$ cat src/rtl/satatrn_txdma_ctrl.sv
// satatrn_txdma_ctrl
// Host->device DMA data FIS sequencer for the SATA transport layer. A transfer of
// i_len dwords is split into data FISes of at most 2^LGMAXFIS dwords. Each FIS waits
// for a DMA Activate, streams through a one-stage registered pipe towards the TX
// arbiter, and then waits for the link-layer result before the next FIS or completion.
module satatrn_txdma_ctrl #(
    parameter int LGLEN     = 22,
    parameter int LGMAXFIS  = 11,
    parameter int LGTIMEOUT = 20
) (
    input  logic             i_clk,
    input  logic             i_reset,
    input  logic             i_start,
    input  logic [LGLEN-1:0] i_len,
    input  logic             i_abort,
    input  logic             i_dma_activate,
    input  logic             i_link_ok,
    input  logic             i_link_err,
    input  logic             s_valid,
    output logic             s_ready,
    input  logic [31:0]      s_data,
    output logic             o_txgate,
    output logic             o_valid,
    input  logic             i_ready,
    output logic [31:0]      o_data,
    output logic             o_last,
    output logic             o_busy,
    output logic             o_done,
    output logic             o_err,
    output logic [1:0]       o_errcode
);

    typedef enum logic [1:0] {
        S_IDLE      = 2'd0,
        S_WAIT_ACT  = 2'd1,
        S_SEND      = 2'd2,
        S_WAIT_LINK = 2'd3
    } state_t;

    typedef enum logic [1:0] {
        EC_NONE    = 2'b00,
        EC_LINK    = 2'b01,
        EC_TIMEOUT = 2'b10,
        EC_ABORT   = 2'b11
    } errcode_t;

    // Largest FIS payload, in both the FIS-counter and the length widths.
    // The length width must exceed LGMAXFIS for the zero-extending cast below.
    localparam logic [LGMAXFIS:0] FIS_MAX   = {1'b1, {LGMAXFIS{1'b0}}};
    localparam logic [LGLEN-1:0]  FIS_MAX_L = LGLEN'(FIS_MAX);

    state_t                 state_q, state_d;
    logic [LGLEN-1:0]       remaining_q;
    logic [LGMAXFIS:0]      fis_left_q;
    logic [LGTIMEOUT-1:0]   wd_q;
    logic                   abort_q;

    logic                   accept;      // source beat enters the output register
    logic                   out_fire;    // output beat taken by the arbiter
    logic                   wd_expired;
    logic                   done_evt;
    logic                   err_evt;
    errcode_t               err_code;

    assign wd_expired = &wd_q;

    // State register.
    always_ff @(posedge i_clk or posedge i_reset) begin
        // NOTE: clocked state uses <= so every register sees pre-edge values, independent of block order.
        if (i_reset) state_q <= S_IDLE;
        else         state_q <= state_d;
    end

    // Next-state decode with event priority: abort latch > link_err > link_ok/activate > timeout.
    always_comb begin
        // NOTE: every output of this block gets a default first, so no path can infer a latch.
        state_d  = state_q;
        done_evt = 1'b0;
        err_evt  = 1'b0;
        err_code = EC_NONE;
        case (state_q)
            S_IDLE: begin
                if (i_start) begin
                    if (i_len != '0) state_d  = S_WAIT_ACT;
                    else             done_evt = 1'b1;
                end
            end
            S_WAIT_ACT: begin
                if (abort_q) begin
                    state_d  = S_IDLE;
                    err_evt  = 1'b1;
                    err_code = EC_ABORT;
                end else if (i_dma_activate) begin
                    state_d = S_SEND;
                end else if (wd_expired) begin
                    state_d  = S_IDLE;
                    err_evt  = 1'b1;
                    err_code = EC_TIMEOUT;
                end
            end
            S_SEND: begin
                // The FIS always runs to its o_last beat; a pending abort replaces WAIT_LINK.
                if (out_fire && o_last) begin
                    if (abort_q) begin
                        state_d  = S_IDLE;
                        err_evt  = 1'b1;
                        err_code = EC_ABORT;
                    end else begin
                        state_d = S_WAIT_LINK;
                    end
                end
            end
            S_WAIT_LINK: begin
                if (abort_q) begin
                    state_d  = S_IDLE;
                    err_evt  = 1'b1;
                    err_code = EC_ABORT;
                end else if (i_link_err) begin
                    state_d  = S_IDLE;
                    err_evt  = 1'b1;
                    err_code = EC_LINK;
                end else if (i_link_ok) begin
                    if (remaining_q == '0) begin
                        state_d  = S_IDLE;
                        done_evt = 1'b1;
                    end else begin
                        state_d = S_WAIT_ACT;
                    end
                end else if (wd_expired) begin
                    state_d  = S_IDLE;
                    err_evt  = 1'b1;
                    err_code = EC_TIMEOUT;
                end
            end
            default: state_d = S_IDLE;
        endcase
    end

    // Handshake decode: the output register refills whenever it is empty or draining.
    always_comb begin
        s_ready  = (state_q == S_SEND) && (!o_valid || i_ready) && (fis_left_q != '0);
        accept   = s_valid && s_ready;
        out_fire = o_valid && i_ready;
    end

    // Watchdog: restarts on every state change and counts only while waiting on the device or link.
    always_ff @(posedge i_clk or posedge i_reset) begin
        if (i_reset) begin
            wd_q <= '0;
        end else if (state_d != state_q) begin
            wd_q <= '0;
        end else if (state_q == S_WAIT_ACT || state_q == S_WAIT_LINK) begin
            wd_q <= wd_q + LGTIMEOUT'(1);
        end
    end

    // Abort latch: armed by i_abort outside IDLE, dropped whenever the block is or returns to IDLE.
    always_ff @(posedge i_clk or posedge i_reset) begin
        if (i_reset) begin
            abort_q <= 1'b0;
        end else if (state_q == S_IDLE || state_d == S_IDLE) begin
            abort_q <= 1'b0;
        end else if (i_abort) begin
            abort_q <= 1'b1;
        end
    end

    // Transfer/FIS counters and the TX gate.
    always_ff @(posedge i_clk or posedge i_reset) begin
        if (i_reset) begin
            remaining_q <= '0;
            fis_left_q  <= '0;
            o_txgate    <= 1'b0;
        end else begin
            if (state_q == S_IDLE && i_start) begin
                remaining_q <= i_len;
            end else if (accept) begin
                remaining_q <= remaining_q - LGLEN'(1);
            end

            if (state_q == S_WAIT_ACT && state_d == S_SEND) begin
                fis_left_q <= (remaining_q >= FIS_MAX_L) ? FIS_MAX : remaining_q[LGMAXFIS:0];
                o_txgate   <= 1'b1;
            end else if (accept) begin
                fis_left_q <= fis_left_q - (LGMAXFIS+1)'(1);
                if (fis_left_q == (LGMAXFIS+1)'(1)) o_txgate <= 1'b0;
            end
        end
    end

    // Registered output pipe stage; holds data while the arbiter stalls.
    always_ff @(posedge i_clk or posedge i_reset) begin
        if (i_reset) begin
            o_valid <= 1'b0;
            o_data  <= '0;
            o_last  <= 1'b0;
        end else if (accept) begin
            o_valid <= 1'b1;
            o_data  <= s_data;
            o_last  <= (fis_left_q == (LGMAXFIS+1)'(1));
        end else if (out_fire) begin
            o_valid <= 1'b0;
            o_last  <= 1'b0;
        end
    end

    // Status outputs: busy mirrors the next state, done/err are single-cycle pulses.
    always_ff @(posedge i_clk or posedge i_reset) begin
        if (i_reset) begin
            o_busy    <= 1'b0;
            o_done    <= 1'b0;
            o_err     <= 1'b0;
            o_errcode <= EC_NONE;
        end else begin
            o_busy <= (state_d != S_IDLE);
            o_done <= done_evt;
            o_err  <= err_evt;
            if (state_q == S_IDLE && i_start) o_errcode <= EC_NONE;
            else if (err_evt)                 o_errcode <= err_code;
        end
    end

endmodule
$ cat config.mk
export PLATFORM = ihp-sg13g2
export DESIGN_NAME = satatrn_txdma_ctrl
export DESIGN_NICKNAME = d
export VERILOG_FILES = /design/src/rtl/satatrn_txdma_ctrl.sv
export SDC_FILE = /design/constraint.sdc
export NUM_CORES = 1
export LEC_CHECK = 0
export ABC_AREA = 1
export BUFFER_PORTS_ARGS = -buffer_cell sg13g2_buf_2
export CELL_PAD_IN_SITES_DETAIL_PLACEMENT = 0
export CELL_PAD_IN_SITES_GLOBAL_PLACEMENT = 1
export CORE_UTILIZATION = 39
export CTS_CLUSTER_DIAMETER = 50
export CTS_CLUSTER_SIZE = 4
export DETAILED_ROUTE_END_ITERATION = 6
export GPL_TIMING_DRIVEN = 0
export PLACE_DENSITY_LB_ADDON = 0.1
export SLEW_MARGIN = 5
export SYNTH_ARGS = -nofsm -noshare
export SYNTH_HDL_FRONTEND = slang
export SYNTH_SLANG_ARGS = --single-unit
$ cat constraint.sdc
create_clock -name i_clk -period 6.3 [get_ports i_clk]
set_input_delay 1.26 -clock i_clk [delete_from_list [all_inputs] [get_ports i_clk]]
set_output_delay 1.26 -clock i_clk [all_outputs]
set_load 0.005 [all_outputs]
==> impl_metrics.py, run 1 <==
metrics = {
    "sta": {
        "setup_viol": 0,
        "drv_slew": 0,
        "fin_crit_sh_pct": 44.71,
        "drv_fanout": 1,
        "hold_viol": 0,
        "min_period_ns": 2.816,
        "setup-tns-final_ns": 0,
        "fin_worst_skew_ns": 0.005197,
        "fmax_mhz": 355.1,
        "rsz0062_at_grt": "false",
        "tightest_slew_ns": 0.2994,
        "worst_slew_margin_rel_pct": 88.06,
    },
    "detailed_routing": {
        "drtPass1Iterations": 4,
        "drt-initial-drc-count": 188,
        "vias": 4247,
        "vias_per_cell": 5.915,
        "wire_per_inst_um": 26.90,
        "drc": 0,
        "routed_wl_mm": 19.32,
        "antenna_left": 0,
    },
    "outcome": {
        "violations": "max-fanout violations",
        "status": "finished with violations",
    },
    "critical_path": {
        "crit_type": "in -> out",
        "start_kind": "primary input",
        "cp.arrival_ns": 1.56,
        "crit_path_end_kind": "output port",
        "required_ns": 5.04,
        "cp_max_fo": 2,
    },
    "grt": {
        "grt-ovfl-total": 0,
        "antenna_found_initial": 0,
        "grt_max_degree": 17,
        "grtUsageTotal_pct": 7.572,
        "grt_pass1_wl_mm": 30.58,
        "grt_pass1_vias": 4652,
    },
    "layout": {
        "fillers": 1365,
        "area_growth_syn_to_layout_pct": 22.30,
        "nets": 768,
        "drive_gt1_share_pct": 23.12,
        "num_antenna_cells": 0,
        "multi_input_area_mm2": 0.003689,
        "seq_area_mm2": 0.004752,
    },
    "cts": {
        "clk_pin_slew_ns": 0.03,
        "cts.sink_count": 97,
        "h-tree-depth": 4,
        "cts_setup_buffers": 0,
        "cts_hold_buf": 0,
        "insertion_delay_ns": 0.30,
        "cts-root-buf": "buf_8",
        "cts_buffer_depth": 2,
        "cts_resized": 0,
        "cts_tree": "built",
        "cts_buffers": 17,
    },
    "pwr": {
        "finalPower_mw": 2.418,
        "p_per_area_mw_per_mm2": 217.6,
        "leakagePower_nw": 808.3,
        "peakVddDrop_mv": 3.337,
    },
    "floorplan": {
        "chipWidth_um": 187.6,
        "start_util_pct": 39.50,
        "rows": 40,
        "die_area_mm2": 0.03521,
        "tapCellCount": 0,
        "io_pins": 104,
        "core-area_mm2": 0.02301,
        "die_h_um": 187.6,
    },
    "place": {
        "place.gp.congestion": 0.5556,
        "post-dp-hpwl_mm": 15.42,
        "port_buffers": 103,
    },
    "synth": {
        "synthFlopType": "dfrbpq_1",
        "ys_ff_latch": 97,
        "yosysWarnings": 1,
        "yosys.area.top_type_share_pct": 52.30,
        "synth_compound_gate_area_share_pct": 10.30,
        "synth_fp_nets": 610,
        "synth_xor_area_share_pct": 3.195,
        "synthMuxAreaShare_pct": 6.390,
        "synthTopCellsByArea": "dfrbpq_1 52%, mux2_1 6.4%, nand2_1 4.8%, o21ai_1 4.6%, inv_1 4.1%",
        "synth_comb_area_leader": "simple AND/OR/NAND/NOR gates",
        "synthDistinctLibCells": 31,
        "synth_cells": 547,
        "ys_seq_area_share_pct": 52.30,
        "synth_area_per_cell_um2": 16.61,
        "synth_top_area_cell": "dfrbpq_1",
        "syn_area_mm2": 0.009087,
        "synth-simple-area-share_pct": 20.71,
    },
    "flow_run": {
        "maxCapViolCount": 0,
    },
    "min_path": {
        "hold_path.class": "reg -> reg",
    },
}
==> synth_stat cells, types with 7 or more instances <==
| master | count |
|---|---|
| nand2b_1 | 10 |
| nor2b_2 | 10 |
| nand3_1 | 30 |
| nor4_1 | 9 |
| nand2_2 | 7 |
| mux2_1 | 32 |
| inv_1 | 68 |
| xnor2_1 | 15 |
| nand4_1 | 11 |
| o21ai_1 | 46 |
| nor3_1 | 8 |
| a21oi_1 | 25 |
| a221oi_1 | 9 |
| nor2_1 | 40 |
| dfrbpq_1 | 97 |
| nand2_1 | 60 |
| nor2b_1 | 13 |
| a22oi_1 | 10 |
==> routing by layer <==
| metal | GRT usage, % | vias up | wire length, µm |
|---|---|---|---|
| Metal1 | - | 2238 | - |
| Metal3 | 13.03 | 35 | 9365 |
| Metal5 | 0 | - | 0 |
| Metal4 | 0 | 0 | 249 |
| Metal2 | 17.73 | 1974 | 9701 |
==> power breakdown <==
part	switching (mW)	internal, mW
Combinational	0.334	0.288
Sequential	0.0828	1.13
Clock	0.197	0.388
Total	0.614	1.80
==> placed cells by master (no fill, tap or decap) <==
cell      count
buf_2       108
nand2b_1     10
nand3b_1      1
buf_4         6
nor3_2        4
buf_16       16
buf_1        42
inv_1        83
a21oi_2       1
xnor2_1      15
buf_8         4
a221oi_1      9
nor4_1        9
mux2_1       32
a21oi_1      25
and2_1        3
nor2b_2      10
nand4_1      11
xor2_1        5
a22oi_1      10
nor2b_1      13
nor2_1       40
nor4_2        1
inv_2         4
nand3_1      30
nor3_1        8
nand2_2       7
a21o_1        3
dfrbpq_1     97
o21ai_1      46
nand2_1      60
nor2_2        5
==> registers in the layout, indices dropped and copies added, names as in the netlist, 2 cells and up <==
signal and flops:
state_q 2, remaining_q 22, o_errcode 2, o_data 32, wd_q 20, fis_left_q 12
==> per-stage QoR <==
stage	setup WS, ns	instances	hold WS (ns)	utilization, %	instance area, µm²
floorplan	3.161	547	0.2723	-	9087
global placement	2.369	650	0.2850	43.56	10020
detailed placement	3.157	686	0.2808	44.69	10280
CTS	3.467	718	0.2942	48.30	11110
global route	3.301	718	0.3053	48.30	11110
finish	3.484	718	0.2961	48.30	11110
==> kinds of logic (layout without fill, tap and decap cells) <==
logic type | Yosys count | in the layout
buf+inv | 92 | 263
mux | 32 | 32
compound gates | 94 | 94
flops | 97 | 97
simple gates | 212 | 212
xor+xnor | 20 | 20
==> critical path: stages <==
cell,delay [ns]
buf_2,0.06
nor2b_1,0.04
nor2_1,0.09
buf_2,0.11
==> layout make-up <==
| cell class | instances | area share (%) |
|---|---|---|
| Clock buffer | 17 | 6.743 |
| Buffer | 20 | 2.220 |
| Multi-Input combinational cell | 358 | 33.19 |
| Inverter | 72 | 3.592 |
| Sequential cell | 97 | 42.76 |
| Timing Repair Buffer | 139 | 10.76 |
| Clock inverter | 15 | 0.7347 |
==> final timing paths <==
check                               from             end  slack, ns  cells after the start
max reg2reg                fis_left_q[6]  remaining_q[4]       3.82                     21
min                         o_errcode[0]    o_errcode[0]       0.30                      2
max in group asynchronous        i_reset    o_errcode[0]       4.48                      5
max                              i_ready         s_ready       3.48                      4
min in group asynchronous        i_reset   fis_left_q[9]       1.45                      4
min reg2reg                 o_errcode[0]    o_errcode[0]       0.30                      2
Note: power is estimated with default switching activity, not from simulation.
==> run 2, diff against run 1 <==
ABC_AREA = 0   (was 1)
clock period = 2.8 ns   (was 6.3 ns; I/O delays follow)
==> impl_metrics.py, run 2 <==
metrics = {
    "cts": {
        "cts_hold_buf": 0,
        "cts_setup_buffers": 0,
        "cts.sink_count": 97,
        "h-tree-depth": 4,
        "clk_pin_slew_ns": 0.03,
        "insertion_delay_ns": 0.30,
        "cts_resized": 0,
        "cts_buffers": 17,
        "cts-root-buf": "buf_8",
        "cts_tree": "built",
        "cts_buffer_depth": 2,
    },
    "grt": {
        "grtUsageTotal_pct": 7.422,
        "antenna_found_initial": 0,
        "grtUsagemetal4_pct": 0,
        "metal2_usage_pct": 17.04,
        "grt_pass1_wl_mm": 30.06,
        "grt_util_metal3_pct": 13.03,
        "busiest_layer": "Metal2",
        "grt_pass1_vias": 4583,
        "grt_max_degree": 17,
        "grt-ovfl-total": 0,
    },
    "layout": {
        "seq_area_mm2": 0.004752,
        "fin_cells": 681,
        "final_area_mm2": 0.01109,
        "largest_reg_flops": 32,
        "reg_top3": "o_data (32), remaining_q (22), wd_q (20)",
        "multi_input_area_mm2": 0.003868,
        "drive_gt1_share_pct": 20.85,
        "fillers": 1309,
        "area_growth_syn_to_layout_pct": 22.37,
        "regMostFlops": "o_data",
        "num_antenna_cells": 0,
        "final_cell_mix": "110 x buf_2, 97 x dfrbpq_1, 56 x buf_1",
        "nets": 731,
        "final_common_cell": "buf_2",
    },
    "synth": {
        "syn_area_mm2": 0.009059,
        "synthDistinctLibCells": 37,
        "synth_fp_nets": 573,
        "ys_ff_latch": 97,
        "synth_cells": 510,
        "synthFlopType": "dfrbpq_1",
        "synthTopCellsByArea": "dfrbpq_1 52%, mux2_1 6.6%, o21ai_1 4.3%, nand2_1 3.8%, xnor2_1 3.0%",
        "synth_area_per_cell_um2": 17.76,
        "synth_top_area_cell": "dfrbpq_1",
        "ys_top_cells_by_count": "97 x dfrbpq_1, 47 x nand2_1, 43 x o21ai_1",
        "yosys.area.top_type_share_pct": 52.45,
        "yosysWarnings": 1,
        "synth_most_common_cell": "dfrbpq_1",
        "ys_seq_area_share_pct": 52.45,
    },
    "sta": {
        "worst_slew_margin_rel_pct": 75.27,
        "fmax_mhz": 423.0,
        "rsz0062_at_grt": "false",
        "drv_slew": 0,
        "drv_fanout": 1,
        "fin_crit_sh_pct": 84.44,
        "fin_worst_skew_ns": 0.01008,
        "setup_viol": 0,
        "hold_viol": 0,
        "min_period_ns": 2.364,
        "tightest_slew_ns": 0.6200,
    },
    "critical_path": {
        "crit_path_end_kind": "register",
        "path_delay_family": "buffers and inverters",
        "path_buf_inv": 7,
        "cp_max_fo": 8,
        "worstReg2RegStart": "fis_left_q[5]",
        "required_ns": 2.98,
        "start_kind": "register",
        "crit_type": "reg -> reg",
        "path_common_cell": "buf_2",
        "cp.arrival_ns": 2.54,
        "cpMaxStageDelayCell": "nor4_1",
        "r2r_cells": 11,
        "rr_endpoint": "o_data[31]",
        "reg2reg_setup_slack_ns": 0.44,
        "cpPeakStageDelay_ns": 0.34,
        "path_cells": "nor4_1 > nand4_1 > buf_2 > o21ai_1 > buf_2 > buf_1 > buf_2 > buf_1 > buf_2 > buf_1 > mux2_1",
    },
    "floorplan": {
        "die_h_um": 187.4,
        "chipWidth_um": 187.4,
        "io_pins": 104,
        "rows": 39,
        "die_area_mm2": 0.03512,
        "core-area_mm2": 0.02236,
        "tapCellCount": 0,
        "start_util_pct": 40.51,
    },
    "min_path": {
        "worstHoldStart": "remaining_q[10]",
        "min_path_cells": 2,
        "holdPathEnd": "fis_left_q[10]",
        "hold_path.class": "reg -> reg",
    },
    "place": {
        "post-dp-hpwl_mm": 15.04,
        "place.gp.congestion": 0.5730,
        "port_buffers": 103,
        "postPlaceCellArea_mm2": 0.01026,
        "dp_cells": 649,
    },
    "pwr": {
        "p_per_area_mw_per_mm2": 488.9,
        "leakagePower_nw": 767.8,
        "peakVddDrop_mv": 8.718,
    },
    "detailed_routing": {
        "drtPass1Iterations": 7,
        "wire_per_inst_um": 27.83,
        "drt-initial-drc-count": 206,
        "vias_per_cell": 6.028,
        "vias": 4105,
        "drc": 0,
        "routed_wl_mm": 18.95,
        "antenna_left": 0,
    },
    "outcome": {
        "violations": "max-fanout violations",
        "status": "finished with violations",
    },
    "flow_run": {
        "maxCapViolCount": 0,
    },
}
## run 2: worst max-delay path by stage
| stage | slack (ns) | startpoint | cells past startpoint | endpoint |
|---|---|---|---|---|
| 2_1_floorplan | 0.36 | i_reset | 1 | abort_q |
| 3_3_place_gp | -0.41 | i_reset | 2 | fis_left_q[6] |
| 3_5_place_dp | 0.34 | i_ready | 12 | o_data[31] |
| 4_1_cts | 0.46 | fis_left_q[5] | 11 | o_data[31] |
| 5_1_grt | 0.20 | fis_left_q[5] | 11 | o_data[31] |
| 6_report | 0.44 | fis_left_q[5] | 11 | o_data[31] |
## run 2: logic make-up (layout without fill, tap and decap cells)
logic type	Yosys count	count (layout)	synth area share [%]
flops	97	97	52.45
simple gates	206	206	21.13
compound gates	90	90	10.09
mux	34	34	6.830
buf+inv	54	225	4.847
xor+xnor	29	29	4.647
## run 2: layer usage
| layer | routed length, µm | share of wire (%) | vias up |
|---|---|---|---|
| Metal5 | 0 | 0 | - |
| Metal4 | 107 | 0.56 | 0 |
| Metal3 | 9449 | 50 | 34 |
| Metal2 | 9394 | 50 | 1883 |
| Metal1 | - | - | 2188 |
## run 2: worst reg2reg max path: stages, from the launching register on
cell      delay, ns
dfrbpq_1       0.20
nor4_1         0.35
nand4_1        0.17
buf_2          0.14
o21ai_1        0.09
buf_2          0.11
buf_1          0.20
buf_2          0.16
buf_1          0.22
buf_2          0.18
buf_1          0.21
mux2_1         0.21
## run 2: report_power, final
part | internal [mW] | switching (mW) | total (mW)
Sequential | 2.58 | 0.217 | 2.80
Combinational | 0.650 | 0.664 | 1.31
Clock | 0.872 | 0.435 | 1.31
## run 2: area by class of cell
| cell class | instances | area share (%) |
|---|---|---|
| plain buffers | 32 | 2.864 |
| clock inverters | 15 | 0.7365 |
| repair buffers | 139 | 10.79 |
| clock buffers | 17 | 6.759 |
| multi-input cells | 359 | 34.89 |
| flip-flops and latches | 97 | 42.86 |
| inverters | 22 | 1.097 |
## run 2: metrics by stage
stage	util, %	worst slack, ns	TNS [ns]	total power, mW	hold slack (ns)
global route	49.58	0.2023	0	5.700	0.2973
finish	49.58	0.4358	0	5.420	0.2934
detailed placement	45.86	0.3450	0	4.141	0.2882
CTS	49.58	0.4583	0	5.465	0.2966
floorplan	-	0.3605	0	3.584	0.2676
global placement	44.69	-0.4059	-35.31	4.079	0.2805
==> run 3, diff against run 2 <==
ABC_AREA = 1   (was 0)
clock period = 2 ns   (was 2.8 ns; I/O delays follow)
==> impl_metrics.py, run 3 (same netlist as run 1, synthesis figures left out) <==
metrics = {
    "outcome": {
        "status": "finished with violations",
        "violations": "max-fanout violations",
    },
    "flow_run": {
        "maxCapViolCount": 0,
    },
    "pwr": {
        "p_per_area_mw_per_mm2": 681.6,
        "combPwrFrac_pct": 27.9,
        "peakVddDrop_mv": 6.995,
        "p_switching_mw": 1.993,
        "leakagePower_nw": 786.6,
        "sw_frac_of_total_pct": 25.40,
        "p_clk_share_pct": 23.4,
        "seq_power_share_pct": 48.7,
        "p_int_mw": 5.854,
    },
    "layout": {
        "nets": 806,
        "final_common_cell": "buf_2",
        "regMostFlops": "o_data",
        "final_util_pct": 50.04,
        "multi_input_area_mm2": 0.003718,
        "final_cell_mix": "115 x buf_2, 90 x dfrbpq_1, 76 x inv_1",
        "fillers": 1359,
        "reg_top3": "o_data (32), remaining_q (22), wd_q (20)",
        "drive_gt1_share_pct": 26.06,
        "seq_area_mm2": 0.004765,
        "fin_cells": 756,
        "num_antenna_cells": 0,
        "area_growth_syn_to_layout_pct": 26.70,
        "largest_reg_flops": 32,
    },
    "critical_path": {
        "start_kind": "register",
        "reg2reg_setup_slack_ns": 0.11,
        "crit_type": "reg -> reg",
        "worstReg2RegStart": "fis_left_q[5]",
        "required_ns": 2.18,
        "cp.arrival_ns": 2.06,
        "crit_path_end_kind": "register",
        "cp_max_fo": 3,
        "cp-startpoint": "fis_left_q[5]",
    },
    "detailed_routing": {
        "drtPass1Iterations": 4,
        "routed_wl_mm": 19.99,
        "vias": 4342,
        "wire_per_inst_um": 26.44,
        "vias_per_cell": 5.743,
        "antenna_left": 0,
        "drt-initial-drc-count": 230,
        "drc": 0,
    },
    "sta": {
        "drv_slew": 0,
        "timing.hold.ws_ns": 0.2905,
        "fmax_mhz": 530.4,
        "tightest_slew_ns": 0.3250,
        "fin_worst_skew_ns": 0.004745,
        "fin_crit_sh_pct": 94.28,
        "drv_fanout": 1,
        "setup-tns-final_ns": 0,
        "min_period_ns": 1.886,
        "timing.final.ws_setup_ns": 0.1145,
        "setup_viol": 0,
        "hold_viol": 0,
        "worst_slew_margin_rel_pct": 87.04,
    },
    "cts": {
        "h-tree-depth": 4,
        "cts.sink_count": 97,
        "cts_hold_buf": 0,
        "clk_pin_slew_ns": 0.03,
        "cts_buffer_depth": 2,
        "cts_tree": "built",
        "cts_buffers": 17,
        "cts-root-buf": "buf_8",
        "insertion_delay_ns": 0.30,
    },
    "floorplan": {
        "core-area_mm2": 0.02301,
        "die_h_um": 187.6,
        "rows": 40,
        "io_pins": 104,
        "start_util_pct": 39.50,
        "tapCellCount": 0,
        "chipWidth_um": 187.6,
        "die_area_mm2": 0.03521,
    },
    "place": {
        "place.gp.congestion": 0.5589,
        "dp_slack_ns": -0.5067,
        "port_buffers": 103,
        "dp_cells": 686,
        "post-dp-hpwl_mm": 15.71,
    },
    "grt": {
        "antenna_found_initial": 0,
        "grt_pass1_wl_mm": 31.41,
        "grt_max_degree": 17,
        "grtUsageTotal_pct": 7.805,
        "grt_pass1_vias": 4731,
        "grt-ovfl-total": 0,
    },
    "min_path": {
        "hold_path.class": "in -> reg",
        "worstHoldStart": "s_data[2]",
    },
}
[run 3: area by class of cell]
| cell class | count | share of cell area (%) |
|---|---|---|
| Buffer | 20 | 2.143 |
| Inverter | 72 | 3.578 |
| Clock buffer | 17 | 6.509 |
| Timing Repair Buffer | 177 | 13.38 |
| Clock inverter | 15 | 0.7092 |
| Multi-Input combinational cell | 358 | 32.29 |
| Sequential cell | 97 | 41.39 |
[run 3: through the flow]
| stage | area, µm² | total power [mW] |
|---|---|---|
| floorplan | 9088 | 5.019 |
| global placement | 10020 | 5.715 |
| detailed placement | 10280 | 5.812 |
| CTS | 11380 | 7.840 |
| global route | 11510 | 8.264 |
| finish | 11510 | 7.847 |
[run 3: path summary, 6_finish.rpt]
check | to | cells after the start
min reg2reg | o_txgate | 2
min in group asynchronous | fis_left_q[9] | 3
min | o_data[2] | 2
max in group asynchronous | o_data[26] | 5
max reg2reg | fis_left_q[8] | 22
max | fis_left_q[8] | 22
[run 3: critical path: stages (launching register included)]
cell and delay, ns:
dfrbpq_2 0.18, inv_2 0.04, nand4_1 0.15, buf_1 0.10
buf_1 0.07, buf_1 0.07, buf_1 0.06, buf_1 0.07
buf_1 0.06, buf_1 0.06, buf_1 0.06, buf_1 0.06
buf_1 0.06, buf_1 0.06, buf_1 0.06, buf_1 0.06
buf_1 0.06, buf_1 0.06, buf_2 0.08, o21ai_1 0.09
a21oi_1 0.08, o21ai_1 0.11, o21ai_1 0.06
[run 3: what timing repair did]
action	in CTS	in global routing
pin swaps	12	17
resized for setup	19	18
setup endpoints to repair	29	29
setup buffers	29	14
[run 3: layer usage]
metal / vias up / routed length (µm) / share of wire, % / track usage, %
Metal1: 2317 / - / - / -
Metal2: 1978 / 10410 / 52 / 18.81
Metal3: 47 / 9347 / 47 / 12.98
Metal4: 0 / 227 / 1.1 / 0.05043
Metal5: - / 0 / 0 / 0
[run 3: power by group through the flow]
stage	Sequential (mW)	Combinational [mW]	Clock, mW
after global routing	3.88	2.44	1.95
after global placement	3.83	1.89	0
after CTS	3.82	2.14	1.87
after floorplan	3.79	1.23	0
final	3.82	2.19	1.84
after detailed placement	3.83	1.98	0
